### src/rtl/register_file.sv
// ============================================================================
// Module      : register_file
// Description : NUM_REGS x WIDTH register file with one write port, two
//               registered read ports and a shadow bank for snapshot/restore.
//               Optional macro REGFILE_BYPASS_EN enables read-during-write
//               forwarding on both read ports.
// Revision    : 1.0 - initial release
// ============================================================================
`default_nettype none

module register_file #(
    parameter  int WIDTH    = 8,
    parameter  int NUM_REGS = 4,
    localparam int ADDR_W   = $clog2(NUM_REGS)
) (
    input  logic              clk,
    input  logic              rst,
    input  logic              wr_en,
    input  logic [ADDR_W-1:0] wr_addr,
    input  logic [WIDTH-1:0]  wr_data,
    input  logic [ADDR_W-1:0] rd_addr_a,
    output logic [WIDTH-1:0]  rd_data_a,
    input  logic [ADDR_W-1:0] rd_addr_b,
    output logic [WIDTH-1:0]  rd_data_b,
    input  logic              snap,
    input  logic              restore
);

    logic [WIDTH-1:0]    r_regs   [NUM_REGS];
    logic [WIDTH-1:0]    r_shadow [NUM_REGS];
    logic [NUM_REGS-1:0] w_wr_hit;
    logic                w_wr_valid;
    logic [WIDTH-1:0]    w_rd_a;
    logic [WIDTH-1:0]    w_rd_b;

    // One-hot write decode; an out-of-range address matches no entry.
    generate
        for (genvar g = 0; g < NUM_REGS; g++) begin : g_wr_dec
            assign w_wr_hit[g] = wr_en && (wr_addr == ADDR_W'(g));
        end
    endgenerate

    assign w_wr_valid = |w_wr_hit;

    always_comb begin
        w_rd_a = '0;
        w_rd_b = '0;
        for (int i = 0; i < NUM_REGS; i++) begin
            if (rd_addr_a == ADDR_W'(i)) w_rd_a = r_regs[i];
            if (rd_addr_b == ADDR_W'(i)) w_rd_b = r_regs[i];
        end
`ifdef REGFILE_BYPASS_EN
        if (w_wr_valid && (rd_addr_a == wr_addr)) w_rd_a = wr_data;
        if (w_wr_valid && (rd_addr_b == wr_addr)) w_rd_b = wr_data;
`else
        if (w_wr_valid && 1'b0) w_rd_a = wr_data;
`endif
    end

    // Restore is applied before the write so a same-cycle write wins;
    // snap samples pre-edge main values, giving an atomic swap with restore.
    always_ff @(posedge clk) begin
        if (rst) begin
            for (int i = 0; i < NUM_REGS; i++) begin
                r_regs[i]   <= '0;
                r_shadow[i] <= '0;
            end
            rd_data_a <= '0;
            rd_data_b <= '0;
        end else begin
            for (int i = 0; i < NUM_REGS; i++) begin
                if (restore)     r_regs[i]   <= r_shadow[i];
                if (w_wr_hit[i]) r_regs[i]   <= wr_data;
                if (snap)        r_shadow[i] <= r_regs[i];
            end
            rd_data_a <= w_rd_a;
            rd_data_b <= w_rd_b;
        end
    end

endmodule

`default_nettype wire
### config.mk
export PLATFORM = ihp-sg13g2
export DESIGN_NAME = register_file
export DESIGN_NICKNAME = d
export VERILOG_FILES = /design/src/rtl/register_file.sv
export SDC_FILE = /design/constraint.sdc
export NUM_CORES = 1
export LEC_CHECK = 0
export BUFFER_PORTS_ARGS = -buffer_cell sg13g2_buf_2
export CELL_PAD_IN_SITES_DETAIL_PLACEMENT = 1
export CELL_PAD_IN_SITES_GLOBAL_PLACEMENT = 2
export CORE_MARGIN = 20
export CORE_UTILIZATION = 38
export CTS_CLUSTER_DIAMETER = 60
export DETAILED_ROUTE_END_ITERATION = 10
export PLACE_DENSITY = 0.79
export SYNTH_ARGS = -nofsm -noshare
export SYNTH_HDL_FRONTEND = slang
export SYNTH_SLANG_ARGS = --single-unit
export TNS_END_PERCENT = 100
### constraint.sdc
create_clock -name clk -period 0.8 [get_ports clk]
set_clock_uncertainty 0.05 [all_clocks]
set_input_delay 0.08 -clock clk [delete_from_list [all_inputs] [get_ports clk]]
set_output_delay 0.08 -clock clk [all_outputs]
set_load 0.02 [all_outputs]
### ihp-sg13g2_excerpts/config.mk
# From ihp-sg13g2/config.mk (excerpt)
# The design's config.mk overrides what is set with ?=.
export DONT_USE_CELLS += \
sg13g2_lgcp_1 \
sg13g2_sighold \
sg13g2_slgcp_1 \
sg13g2_dfrbp_2
export CORE_MARGIN ?= 17.5
export PLACE_DENSITY ?= 0.65
export MIN_ROUTING_LAYER    ?= Metal2
export MAX_ROUTING_LAYER    ?= Metal5
### ihp-sg13g2_excerpts/tech.lef
# From ihp-sg13g2/lef/sg13g2_tech.lef (excerpt)
LAYER Metal1
  TYPE ROUTING ;
  DIRECTION HORIZONTAL ;
  PITCH 0.42 ;
  WIDTH 0.16 ;
END Metal1
LAYER Metal2
  TYPE ROUTING ;
  DIRECTION VERTICAL ;
  PITCH 0.48 ;
  WIDTH 0.20 ;
END Metal2
LAYER Metal3
  TYPE ROUTING ;
  DIRECTION HORIZONTAL ;
  PITCH 0.42 ;
  WIDTH 0.20 ;
END Metal3
LAYER Metal4
  TYPE ROUTING ;
  DIRECTION VERTICAL ;
  PITCH 0.48 ;
  WIDTH 0.20 ;
END Metal4
LAYER Metal5
  TYPE ROUTING ;
  DIRECTION HORIZONTAL ;
  PITCH 0.42 ;
  WIDTH 0.20 ;
END Metal5
# From ihp-sg13g2/lef/sg13g2_stdcell.lef (excerpt)
SITE CoreSite
  CLASS CORE ;
  SIZE 0.48 BY 3.78 ;
END CoreSite
### ihp-sg13g2_excerpts/setRC.tcl
# From ihp-sg13g2/setRC.tcl (excerpt)
# kohm/um and pF/um, for estimates until the routed wires are extracted.
set_layer_rc -layer Metal2 -resistance 2.53519E-03 -capacitance 1.69121E-04
set_layer_rc -layer Metal3 -resistance 1.54329E-03 -capacitance 1.82832E-04
set_layer_rc -layer Metal4 -resistance 6.31424E-04 -capacitance 1.66454E-04
set_layer_rc -layer Metal5 -resistance 6.84051E-04 -capacitance 8.57431E-05
set_wire_rc -signal -resistance 2.07259E-03 -capacitance 1.73072E-04
set_wire_rc -clock -resistance 2.48603E-03 -capacitance 1.44812E-04
### ihp-sg13g2_excerpts/cells.lib
/* Excerpt of the cell library that the flow read, with its values unchanged. It holds, for a
   selection of cell families, the type with the most total area after synthesis of the first run.
   Some cells of the worst setup path after layout of the first run are included. Some of that
   path's arcs have their delay table, with only the index points near the path's slews and loads.
   The other tables are samples, cut to their first index points. Everything else is left out. */
/* ihp-sg13g2/lib/sg13g2_stdcell_typ_1p20V_25C.lib */
library (sg13g2_stdcell_typ_1p20V_25C) {
  delay_model : table_lookup;
  capacitive_load_unit (1,pf);
  leakage_power_unit : "1pW";
  time_unit : "1ns";
  voltage_unit : "1V";
  nom_temperature : 25;
  nom_voltage : 1.2;
  operating_conditions (sg13g2_stdcell_typ_1p20V_25C) {
    process : 1;
    temperature : 25;
    voltage : 1.2;
  }
  lu_table_template (TIMING_DELAY_7x7ds1) {
    variable_1 : input_net_transition;
    variable_2 : total_output_net_capacitance;
  }
  power_lut_template (passive_POWER_7x1ds1) {
    variable_1 : input_transition_time;
  }
  cell (sg13g2_a21oi_1) {
    area : 9.072;
    cell_leakage_power : 114.477;
    pin (Y) {
      direction : "output";
      function : "!((A1*A2)+B1)";
      timing () {
        related_pin : "A2";
        timing_sense : negative_unate;
        timing_type : combinational;
        cell_rise (TIMING_DELAY_7x7ds1) {
          index_1 ("0.0186, 0.0966");
          index_2 ("0.001, 0.0234");
          values ( \
            "0.0549455, 0.186451", \
            "0.0831245, 0.219637" \
          );
        }
      }
    }
    pin (A1) {
      direction : "input";
      capacitance : 0.00301392;
    }
    pin (A2) {
      direction : "input";
      capacitance : 0.00304949;
    }
    pin (B1) {
      direction : "input";
      capacitance : 0.00287829;
    }
  }
  cell (sg13g2_buf_1) {
    area : 7.2576;
    pin (X) {
      direction : "output";
      function : "A";
      timing () {
        related_pin : "A";
        timing_sense : positive_unate;
        timing_type : combinational;
        cell_fall (TIMING_DELAY_7x7ds1) {
          index_1 ("0.0186, 0.0966");
          index_2 ("0.001, 0.0234");
          values ( \
            "0.0526983, 0.107891", \
            "0.0854813, 0.142136" \
          );
        }
      }
    }
    pin (A) {
      direction : "input";
      capacitance : 0.00226339;
    }
  }
  cell (sg13g2_dfrbpq_1) {
    area : 48.9888;
    cell_leakage_power : 510.516;
    pin (Q) {
      direction : "output";
      function : "IQ";
    }
    pin (CLK) {
      direction : "input";
      capacitance : 0.00276968;
      internal_power () {
        rise_power (passive_POWER_7x1ds1) {
          index_1 ("0.0186, 0.0966");
          values ( \
            "0.0110468, 0.0106605" \
          );
        }
      }
    }
    pin (D) {
      direction : "input";
      capacitance : 0.00141962;
    }
    pin (RESET_B) {
      direction : "input";
      capacitance : 0.00508666;
    }
    ff (IQ,IQN) {
      clear : "RESET_B'";
      clocked_on : "CLK";
      next_state : "D";
    }
  }
  cell (sg13g2_dlygate4sd3_1) {
    area : 16.3296;
    pin (X) {
      direction : "output";
      function : "A";
      timing () {
        related_pin : "A";
        timing_sense : positive_unate;
        timing_type : combinational;
        cell_fall (TIMING_DELAY_7x7ds1) {
          index_1 ("0.0186, 0.0966, 0.174");
          index_2 ("0.001, 0.0234, 0.039");
          values ( \
            "0.35893, 0.437052, 0.476526", \
            "0.402075, 0.480173, 0.51913", \
            "0.438218, 0.516379, 0.555918" \
          );
        }
      }
    }
    pin (A) {
      direction : "input";
      capacitance : 0.00150175;
    }
  }
  cell (sg13g2_mux4_1) {
    area : 38.1024;
    cell_leakage_power : 464.975;
    pin (X) {
      direction : "output";
      function : "(A0*(!S0*!S1))+(A1*(S0*!S1))+(A2*(!S0*S1))+(A3*(S0*S1))";
    }
    pin (A0) {
      direction : "input";
      capacitance : 0.0027824;
    }
    pin (A1) {
      direction : "input";
      capacitance : 0.00275974;
    }
    pin (A2) {
      direction : "input";
      capacitance : 0.00278105;
    }
    pin (A3) {
      direction : "input";
      capacitance : 0.00284281;
    }
    pin (S0) {
      direction : "input";
      capacitance : 0.00824878;
    }
    pin (S1) {
      direction : "input";
      capacitance : 0.00501805;
    }
  }
  cell (sg13g2_nand2b_1) {
    area : 9.072;
    cell_leakage_power : 128.618;
    pin (Y) {
      direction : "output";
      function : "!(!A_N*B)";
      timing () {
        related_pin : "A_N";
        timing_sense : positive_unate;
        timing_type : combinational;
        cell_fall (TIMING_DELAY_7x7ds1) {
          index_1 ("0.0186, 0.0966");
          index_2 ("0.001, 0.0234");
          values ( \
            "0.0626503, 0.158686", \
            "0.0948581, 0.191487" \
          );
        }
      }
    }
    pin (A_N) {
      direction : "input";
      capacitance : 0.00224218;
    }
    pin (B) {
      direction : "input";
      capacitance : 0.00302537;
    }
  }
}
Word level (Yosys, flattened, before mapping). Memory sizes are Yosys's and may differ from the RTL's. Index checks and enable logic that the tools add are counted.

Register bits after elaboration: 16. Bits in writable memories: 64. Output and inout bits: 16. Memories kept: 2.

Equality and inequality tests: 9. Mux-type cells: 40. Bitwise gates (word level): 12. Reductions and logical operators: 7.

Memory list: r_regs (words 4, width 8, read ports 4, clocked after Yosys merged registers in 0, write ports 4, line 29) `logic [WIDTH-1:0] r_regs [NUM_REGS];`; r_shadow (words 4, width 8, read ports 4, clocked after Yosys merged registers in 0, write ports 4, line 30) `logic [WIDTH-1:0] r_shadow [NUM_REGS];`.

Operator list (count): 2-to-1 mux 8 bit (20); 2-to-1 mux 1 bit (20); equality test 2 bit, second input constant (6); OR 1 bit (12); equality test 2 x 1 -> 1 bit, second input constant (3); zero test 2 bit (3); logical AND 1 bit (4).

Logic depth before layout (Yosys ltp). Gate-level depths: netlist of the first run.

Depth after elaboration: 6. Depth in mapped cells: 5.

Least setup slack after synthesis of the first run. No wires, ideal clock.

Path kind: input -> register. From: input port rst. To: memory r_regs[1][3], in the netlist r_regs[0][11]. Setup time: 122 ps. Data arrival time: 673 ps. Setup slack: -45 ps. Cell stages on the path: 4. Cells stage by stage: buf_8 > nand3b_1 > nor2_2 > mux2_1.

RTL lines: start, declared (line 17) `input logic rst,`; end, declared (line 29).

The excerpt's cells in the synthesized netlist of the first run.
Instances and area: dfrbpq_1 (count 80, area 3919.1 µm²); mux4_1 (count 16, area 609.6 µm²); a21oi_1 (count 64, area 580.6 µm²); nand2b_1 (count 64, area 580.6 µm²); buf_1 (count 21, area 152.4 µm²); other types (9) (count 128, area 1359.0 µm²); total (count 373, area 7201.4 µm²).

Slew, load and delay along the final worst setup path of the first run. Extracted parasitics: loads include the wires, and delays are computed at the effective capacitance, not at the whole load.

Path kind: input -> register. Arrival at the input port: 0.0800 ns.

Arcs: dlygate4sd3_1 (arc A->X, edge in and out fall->fall, input wire delay 0.0000 ns, slew at the input 0.0000 ns, output load 0.0060 pF, arc delay 0.3660 ns); buf_2 (arc A->X, edge in and out fall->fall, input wire delay 0.0001 ns, slew at the input 0.0451 ns, output load 0.0230 pF, arc delay 0.1029 ns); buf_8 (arc A->X, edge in and out fall->fall, input wire delay 0.0003 ns, slew at the input 0.0475 ns, output load 0.0465 pF, arc delay 0.0923 ns); buf_1 (arc A->X, edge in and out fall->fall, input wire delay 0.0013 ns, slew at the input 0.0327 ns, output load 0.0193 pF, arc delay 0.1037 ns); nand2b_1 (arc A_N->Y, edge in and out fall->fall, input wire delay 0.0002 ns, slew at the input 0.0678 ns, output load 0.0047 pF, arc delay 0.0988 ns); a21oi_1 (arc A2->Y, edge in and out fall->rise, input wire delay 0.0000 ns, slew at the input 0.0436 ns, output load 0.0047 pF, arc delay 0.0858 ns).

Data arrival time: 0.9315 ns. Required time: 0.9514 ns. Setup slack: 0.0199 ns.

==> results of run 1 <==
## cell usage in the layout, fill, tap and decap left out
cell type,Yosys,layout
buf_2,7,41
buf_16,0,1
dlygate4sd3_1,0,9
a21oi_1,64,63
mux4_1,16,16
dfrbpq_1,80,80
nor2b_1,17,17
tiehi,1,80
nor2_2,2,2
buf_1,21,25
inv_1,1,1
nand2_1,64,64
buf_4,0,4
buf_8,1,37
a21oi_2,0,1
nand2b_1,64,64
mux2_1,32,32
nand3b_1,3,3
## area by class of cell
cell class	instances	share of cell area, %
flip-flops and latches	80	42.5
multi-input cells	262	32.9
repair buffers	100	13.9
tie cells	80	6.30
clock buffers	17	4.25
inverters	1	0.0591
## routing by layer
layer / wire length [µm] / vias up / GRT usage, %
Metal1: - / 1607 / -
Metal2: 7110 / 1247 / 14.4
Metal3: 6130 / 18 / 9.95
Metal4: 77 / 4 / 0
Metal5: 10 / - / 0
## worst min-delay path: cells and delay by family
kind,cells,cell delay (ns)
buffers and inverters,3,0.25
AOI/OAI and AO/OA,1,0.03
## how the worst max path moves through the flow
stage / end / slack (ns)
finish: r_shadow[3][4]$_SDFFCE_PN0P_ / 0.02
global route: r_shadow[3][6]$_SDFFCE_PN0P_ / 0.005
CTS: rd_data_b[6] / 0.04
detailed placement: r_regs[0][12]$_SDFFCE_PN0P_ / -0.06
global placement: r_regs[0][3]$_SDFFCE_PN0P_ / -0.05
floorplan: r_regs[0][11]$_SDFFCE_PN0P_ / -0.04
## sequential cells by signal, summed over array words and instances (netlist names)
signal,count
r_regs,32
r_shadow,32
rd_data_a,8
rd_data_b,8
## logic make-up after synthesis
logic type / Yosys count / synth area share (%)
AOI/OAI and AO/OA: 64 / 8.06
buffers and inverters: 30 / 3.40
DFF: 80 / 54.4
muxes: 48 / 16.5
other: 1 / 0.101
and+or+nand+nor: 150 / 17.5
## synth_stat cells (all sizes together)
library cell,count
dfrbpq,80
a21oi,64
nand2,64
nand2b,64
mux2,32
buf,29
nor2b,17
mux4,16
nand3b,3
nor2,2
inv,1
tiehi,1
## power by group through the flow
stage                     clock network, mW  logic, mW  registers, mW
after floorplan                           0      0.377           5.61
after global routing                   2.76      0.712           5.56
after CTS                              2.61      0.658           5.56
final                                  2.54      0.660           5.56
after global placement                    0      0.621           5.62
after detailed placement                  0      0.629           5.62
## metrics by stage
stage               instance area [µm²]  setup WS (ns)
finish                             9220         0.0199
CTS                                9200         0.0405
global placement                   8670        -0.0487
detailed placement                 8670        -0.0592
global route                       9220        0.00526
floorplan                          7800        -0.0434
## timing repair
action | CTS | global route
hold endpoints to repair | 33 | 0
setup endpoints to repair | 0 | 3
resized for setup | 0 | 3
setup buffers | 0 | 0
hold buffers | 9 | 0
==> run summary, run 1 <==
Fill cell count - 1194
Violated checks - max-fanout violations
Port buffer count - 34
Clk buf depth - 2
Post-placement cell count - 514
CP Class - in -> reg
Vias in the first global route - 3165
Clock Latency Late Sink - 0.33 ns
Max FO, Critical Path - 8
Largest net degree at the start of global routing - 17
Synth Area per Inst - 19.3 µm²
N_diodes - 0
Reg2reg path depth - 2
Tot GR Track Use - 5.97%
Fraction of layout cells with a size suffix above 1 - 15.9%
Worst Path Buf+Inv - 4
Comb power frac - 7.5%
Root buf cell - buf_4
Core area - 18200 µm²
RSZ-0062 raised after global routing - no
Final setup vio count - 0
#FFs+latches synth - 80
Fin crit share - 97.5%
Fin Setup TNS - 0 ns
Area of the multi-input gates - 3040 µm²
Max-fanout violation count - 1
Placer Congestion - 0.481
Initial antenna violation count - 0
Critical path's largest stage delay - 0.37 ns
Finished Core Util - 50.7%
Routed WL per cell - 24.7 µm
Die width - 178 µm
Slew HR - 92.4%
Die H - 178 µm
CTS Buf Count - 17
Hpwl dp - 10300 µm
Largest delay share family, worst path - buffers and inverters
Routed vias/inst - 5.33
Clock Power Share - 29.0%
CP cell instances - dlygate4sd3_1 > buf_2 > buf_8 > buf_1 > nand2b_1 > a21oi_1
Period minus WS final - 0.780 ns
Switch share - 15.4%
Max-slew violation count - 0
Fmax - 1280 MHz
Routed WL - 13300 µm
Post-synth top area share - 54.4%
Instance count on the critical path - 6
Final Instance Count excl. Fillers - 540
Tapcells - 0
First-pass DRT Iterations - 4
Post-synth cell types - 14
Reg-to-reg slack, setup - 0.08 ns
GR Overflow Total - 0
Slowest CP cell - dlygate4sd3_1
Area contributors post-synth - dfrbpq_1 54%, mux4_1 8.5%, a21oi_1 8.1%
Detail Route Antenna Nets - 0
Flop pwr share - 63.5%
Leakage Power - 566 nW
Sw Pwr - 1.35 mW
Reg2Reg Launch Point - r_regs[0][15]$_SDFFCE_PN0P_
Post-synthesis sequential area ratio - 54.4%
Syn. warnings - 1
Worst EP required - 0.95 ns
Initial Utilization - 39.7%
Least-Margin Pin Slew - 0.190 ns
WHS Path Cells - 4
Hold worst-path end - r_shadow[3][0]$_SDFFCE_PN0P_
Pwr dens - 950 nW/µm²
Global-route wire length before repair - 21000 µm
Start point of the critical path - snap
Hold Crit Start - rst
Clk sinks - 80
Crit. End Element - flop
Peak VDD IR - 7950 µV
Max cap viols - 0
DRC viols - 0
Critical Path AT - 0.93 ns
FF/Latch Area - 3920 µm²
# rows - 35
Internal - 7.41 mW
Nets - 561
Synthesis-to-layout area growth - 28.0%
Max H-tree Level - 4
Fin. Hold Viols - 0
Post-Syn Area - 7200 µm²
Hold crit path type - in -> reg
Routed vias - 2876
Ports - 35
Synthesized instance count - 373
Yosys top cell by area - dfrbpq_1
CTS tree - done
Iter 0 DRT Violations - 71
Hold slack final - 0.0130 ns
Clock transition at the registers of the reported paths - 0.03 ns
FF-to-FF End - rd_data_a[7]$_SDFF_PP0_
Status - finished, violations left
Die Footprint - 31600 µm²
Crit start category - input port
Power, Total - 8.76 mW
Power figures use the tool's default switching activity.
==> run 2, diff against run 1 <==
BUFFER_PORTS_ARGS = -buffer_cell sg13g2_buf_4   (was -buffer_cell sg13g2_buf_2)
==> run 2 against run 1 <==
Against the previous run: the run still ends with max-fanout violations unresolved; core utilization rose by 0.42 points; critical path depth stayed put; largest power group unchanged; non-clock buffer count is 8 lower; setup slack improved by 0.012 ns.
==> run summary, run 2 (synthesis gave the netlist of run 1 again) <==
Fmax - 1300 MHz (+1.5%)
Reg2Reg Launch Point - r_regs[0][15]$_SDFFCE_PN0P_
Core area - 18200 µm² (unchanged)
Clock transition at the registers of the reported paths - 0.04 ns (about the same)
Worst EP required - 0.96 ns (about the same)
Start point of the critical path - snap
Clk buf depth - 2 (unchanged)
Die width - 178 µm (unchanged)
Critical Path AT - 0.93 ns (about the same)
# rows - 35 (unchanged)
N_diodes - 0 (unchanged)
Slew HR - 92.6% (+0.21 points)
Crit. End Element - flop
Leakage Power - 567 nW (+0.26%)
Reg2reg path depth - 2 (unchanged)
Fin Setup TNS - 0 ns (unchanged)
Violated checks - max-fanout violations
CTS Buf Count - 17 (unchanged)
Tapcells - 0 (unchanged)
Detail Route Antenna Nets - 0 (unchanged)
Fraction of layout cells with a size suffix above 1 - 15.0% (-0.89 points)
Fin crit share - 96.1% (-1.4 points)
GR Overflow Total - 0 (unchanged)
Period minus WS final - 0.769 ns (-0.0116 ns)
Status - finished, violations left
Crit start category - input port
Initial antenna violation count - 0 (unchanged)
CTS tree - done
Hold crit path type - in -> reg
Vias in the first global route - 3205 (+1.3%)
Hpwl dp - 9950 µm (-3.2%)
Routed WL per cell - 24.8 µm (+0.34%)
Root buf cell - buf_4
Routed WL - 13200 µm (-1.1%)
Port buffer count - 34 (unchanged)
First-pass DRT Iterations - 4 (unchanged)
Post-placement cell count - 504 (-1.9%)
Die Footprint - 31600 µm² (unchanged)
Die H - 178 µm (unchanged)
Most frequent cells in the layout - 80 x dfrbpq_1, 80 x tiehi, 64 x nand2_1, 64 x nand2b_1, 64 x a21oi_1
Final Instance Count excl. Fillers - 532 (-1.5%)
FF-to-FF End - rd_data_a[7]$_SDFF_PP0_
Global-route wire length before repair - 20900 µm (-0.51%)
CP Capture Point - r_shadow[1][7]$_SDFFCE_PN0P_
Nets - 553 (-1.4%)
Fin. Hold Viols - 0 (unchanged)
Max cap viols - 0 (unchanged)
Largest net degree at the start of global routing - 17 (unchanged)
Largest regs - r_regs x32, r_shadow x32
Max-slew violation count - 0 (unchanged)
Least-Margin Pin Slew - 0.185 ns (-0.00529 ns)
Final setup vio count - 0 (unchanged)
Tot GR Track Use - 5.92% (-0.054 points)
Pwr dens - 948 nW/µm² (-0.27%)
Max FO, Critical Path - 8 (unchanged)
Peak VDD IR - 15500 µV (+96%)
CP Class - in -> reg
Reg-to-reg slack, setup - 0.05 ns (-0.03 ns)
Clk sinks - 80 (unchanged)
Iter 0 DRT Violations - 74 (+4.2%)
Clock Latency Late Sink - 0.33 ns (about the same)
RSZ-0062 raised after global routing - no
DRC viols - 0 (unchanged)
Routed vias - 2862 (-0.49%)
Max-fanout violation count - 1 (unchanged)
Placer Congestion - 0.482 (about the same)
Routed vias/inst - 5.38 (+1.0%)
Ports - 35 (unchanged)
Synthesis-to-layout area growth - 29.1%
Max H-tree Level - 4 (unchanged)
Initial Utilization - 39.7% (unchanged)
run 2: repair_timing:
| item | 4_1_cts | 5_1_grt |
|---|---|---|
| hold buffers | 11 | 0 |
| setup buffers | 0 | 0 |
| hold endpoints to repair | 41 | 0 |
| resized for setup | 0 | 1 |
| endpoints found under the setup margin | 0 | 1 |
run 2: per-stage QoR:
stage	power, mW	instance area, µm²	hold slack (ns)	worst slack, ns	utilization (%)
2_1_floorplan	5.98	7800	0.159	-0.0434	-
3_3_place_gp	6.24	8720	0.238	-0.0721	48.0
3_5_place_dp	6.25	8720	0.241	-0.101	48.0
4_1_cts	8.86	9290	0.0252	0.0282	51.2
5_1_grt	9.04	9290	0.0192	0.00442	51.2
6_report	8.81	9290	0.0318	0.0315	51.2
run 2: worst min-delay path by stage:
stage / start / end / slack, ns / cells after the start
detailed placement: wr_data[1] / r_regs[0][17]$_SDFFCE_PN0P_ / 0.24 / 2
global placement: r_shadow[0][4]$_SDFFCE_PN0P_ / r_shadow[0][4]$_SDFFCE_PN0P_ / 0.24 / 2
CTS: rst / r_shadow[3][7]$_SDFFCE_PN0P_ / 0.03 / 4
floorplan: wr_data[2] / r_regs[0][10]$_SDFFCE_PN0P_ / 0.16 / 1
global route: rd_addr_b[0] / rd_data_b[1]$_SDFF_PP0_ / 0.02 / 3
finish: rd_addr_b[0] / rd_data_b[1]$_SDFF_PP0_ / 0.03 / 3
run 2: cell type report:
class,instances,area [µm²]
clock buffers,17,392
fillers,1176,8870
tie cells,80,581
inverters,1,5.44
flip-flops and latches,80,3920
multi-input cells,262,3030
repair buffers,92,1370
run 2: per-layer routing:
| layer | wire length [µm] | GRT usage, % | vias up |
|---|---|---|---|
| Metal4 | 137 | 0 | 0 |
| Metal1 | - | - | 1579 |
| Metal2 | 6700 | 13.6 | 1266 |
| Metal3 | 6340 | 10.4 | 17 |
| Metal5 | 0 | 0 | - |
run 2: worst max-delay path, cell delays in order:
cell and delay [ns]:
dlygate4sd3_1 0.36, buf_4 0.11, buf_8 0.09, buf_2 0.11, nand2b_1 0.10, a21oi_1 0.08
run 2: where the power goes:
group	switching, mW	total, mW	internal, mW
sequential	0.0398	5.55	5.51
clock	1.08	2.58	1.51
combinational	0.270	0.669	0.398
==> run 3, diff against run 2 <==
==> constraint.sdc (replaced) <==
create_clock -name clk -period 0.8 [get_ports clk]
set_clock_uncertainty 0.05 [all_clocks]
set_input_delay 0.24 -clock clk [delete_from_list [all_inputs] [get_ports clk]]
set_output_delay 0.24 -clock clk [all_outputs]
set_load 0.02 [all_outputs]
==> run 3 against run 2 <==
Against the previous run: the run ends with max-fanout violations, negative setup slack unresolved; critical path depth down 5; power barely moved; fmax decreased by 14%; count of clock-buffer cells in the layout unchanged; design area grew 2.1%; register-to-register slack gained 0.04 ns; critical path type is now reg -> out; largest power group unchanged; highest routed layer unchanged.
==> run summary, run 3 (synthesis gave the netlist of run 1 again) <==
Peak VDD IR - 10600 µV (-32%)
Initial Utilization - 39.7% (unchanged)
WL Metal2 - 7110 µm (+6.2%)
Synthesis-to-layout area growth - 31.7%
Die Footprint - 31600 µm² (unchanged)
Final setup vio count - 16 (+16)
Reg2reg path depth - 2 (unchanged)
Sw Pwr - 1.36 mW (-2.0%)
Hpwl dp - 10400 µm (+4.3%)
Hold crit path type - in -> reg
Tapcells - 0 (unchanged)
CP Capture Point - rd_data_a[4]
Clock Power Share - 29.0% (-0.3 points)
Finished Core Util - 52.2% (+1.1 points)
Largest regs - r_regs x32, r_shadow x32
Flop pwr share - 63.2% (about the same)
Max cap viols - 0 (unchanged)
Max H-tree Level - 4 (unchanged)
Routed WL - 13300 µm (+1.3%)
Core area - 18200 µm² (unchanged)
Commonest non-fill, non-tap cell in the layout - tiehi
CTS tree - done
Detail Route Antenna Nets - 0 (unchanged)
DR top layer - Metal4
Fin. Hold Viols - 0 (unchanged)
Clock Latency Late Sink - 0.33 ns (about the same)
Vias in the first global route - 3215 (+0.31%)
Routed vias/inst - 5.37 (-0.20%)
Most frequent cells in the layout - 80 x tiehi, 73 x dfrbpq_1, 64 x nand2_1, 64 x nand2b_1, 64 x a21oi_1
Tot GR Track Use - 6.06% (+0.14 points)
Instance count on the critical path - 1 (-5)
Hold slack final - 0.0628 ns (+0.0310 ns)
Least-Margin Pin Slew - 0.187 ns (+0.00172 ns)
Initial antenna violation count - 0 (unchanged)
CTS Buf Count - 17 (unchanged)
CP Class - reg -> out
Status - finished, violations left
Reg-to-reg slack, setup - 0.09 ns (+0.04 ns)
Post-CTS setup buffers - 0 (unchanged)
DRC viols - 0 (unchanged)
Max FO, Critical Path - 1 (-7)
Routed WL per cell - 24.8 µm (about the same)
First-pass DRT Iterations - 4 (unchanged)
Root buf cell - buf_4
Global-route wire length before repair - 21200 µm (+1.4%)
Die H - 178 µm (unchanged)
# rows - 35 (unchanged)
Placer Congestion - 0.479 (-0.50%)
Port buffer count - 34 (unchanged)
Max-slew violation count - 0 (unchanged)
Violated checks - max-fanout violations, negative setup slack
Clock transition at the registers of the reported paths - 0.03 ns (about the same)
Start point of the critical path - rd_data_a[4]$_SDFF_PP0_
RSZ-0062 raised after global routing - yes
Metal4 wire length - 25 µm (-82%)
Slew HR - 92.5% (about the same)
GR Overflow Total - 0 (unchanged)
N_diodes - 0 (unchanged)
Nets - 560 (+1.3%)
Final worst slack - -0.0906 ns (-0.122 ns)
Routed vias - 2894 (+1.1%)
Comb power frac - 7.8% (+0.2 points)
Pwr dens - 927 nW/µm² (-2.1%)
Fmax - 1120 MHz (-14%)
Worst Path Buf+Inv - 1 (-3)
Clk sinks - 80 (unchanged)
Leakage Power - 558 nW (-1.6%)
Iter 0 DRT Violations - 67 (-9.5%)
Largest net degree at the start of global routing - 17 (unchanged)
Fraction of layout cells with a size suffix above 1 - 17.4% (+2.4 points)
Routed length on Metal3 - 6210 µm (-2.1%)
Max-fanout violation count - 1 (unchanged)
Crit start category - flop
FF-to-FF End - rd_data_b[0]$_SDFF_PP0_
Slowest CP cell - dfrbpq_1
Crit. End Element - output port
Switch share - 15.4% (-0.31 points)
Clk buf depth - 2 (unchanged)
Worst EP required - 0.51 ns (-0.45 ns)
CP cell instances - buf_8
Largest delay share family, worst path - flip-flops
Reg2Reg Launch Point - r_regs[0][8]$_SDFFCE_PN0P_
Critical Path AT - 0.60 ns (-0.33 ns)
Period minus WS final - 0.891 ns (+0.122 ns)
Fin crit share - 111% (+15 points)
Internal - 7.44 mW (+0.29%)
Die width - 178 µm (unchanged)
Hold Crit Start - wr_data[7]
Critical path's largest stage delay - 0.19 ns (-0.17 ns)
Ports - 35 (unchanged)
Power, Total - 8.80 mW (about the same)
run 3: cell types whose count changed in the layout (fill, tap and decap cells not counted), sizes merged:
cell | previous run | this run
buf | 98 | 116
dlygate4sd3 | 11 | 0
run 3: final cells by class:
type / instances / area [µm²]
clock buffer: 17 / 392
fill: 1165 / 8670
timing repair buffer: 99 / 1550
tie: 80 / 581
multi-input combinational: 262 / 3030
sequential: 80 / 3930
inverter: 1 / 5.44
run 3: worst min-delay path by stage:
stage,endpoint,slack (ns),cells after the start
CTS,r_regs[0][15]$_SDFFCE_PN0P_,0.05,2
global route,r_regs[0][15]$_SDFFCE_PN0P_,0.03,2
finish,r_regs[0][15]$_SDFFCE_PN0P_,0.06,2
detailed placement,r_shadow[2][6]$_SDFFCE_PN0P_,0.24,2
floorplan,r_shadow[0][0]$_SDFFCE_PN0P_,0.23,2
global placement,r_shadow[0][3]$_SDFFCE_PN0P_,0.24,2
run 3: power by group through the flow:
| stage | Clock [mW] | Combinational [mW] | Sequential [mW] |
|---|---|---|---|
| 4_1_cts | 2.63 | 0.690 | 5.56 |
| 3_3_place_gp | 0 | 0.668 | 5.61 |
| 2_1_floorplan | 0 | 0.397 | 5.61 |
| 6_report | 2.55 | 0.689 | 5.56 |
| 3_5_place_dp | 0 | 0.672 | 5.61 |
| 5_1_grt | 2.77 | 0.746 | 5.56 |
run 3: routing by layer:
metal / vias to the layer above / track usage (%)
Metal4: 0 / 0
Metal3: 6 / 10.2
Metal5: - / 0
Metal2: 1290 / 14.4
Metal1: 1598 / -
run 3: timing repair:
action	CTS	global route
hold buffers	0	0
gates resized for setup	17	6
endpoints found under the hold margin	0	0
setup endpoints to repair	16	16
run 3: through the flow:
| stage | cells | setup TNS [ns] | area (µm²) | setup slack (ns) |
|---|---|---|---|---|
| after global placement | 522 | -10.35 | 8940 | -0.196 |
| final | 539 | -1.34 | 9490 | -0.0906 |
| after detailed placement | 522 | -11.24 | 8940 | -0.229 |
| after floorplan | 452 | -4.22 | 7890 | -0.203 |
| after CTS | 539 | -1.72 | 9480 | -0.114 |
| after global routing | 539 | -2.13 | 9490 | -0.145 |
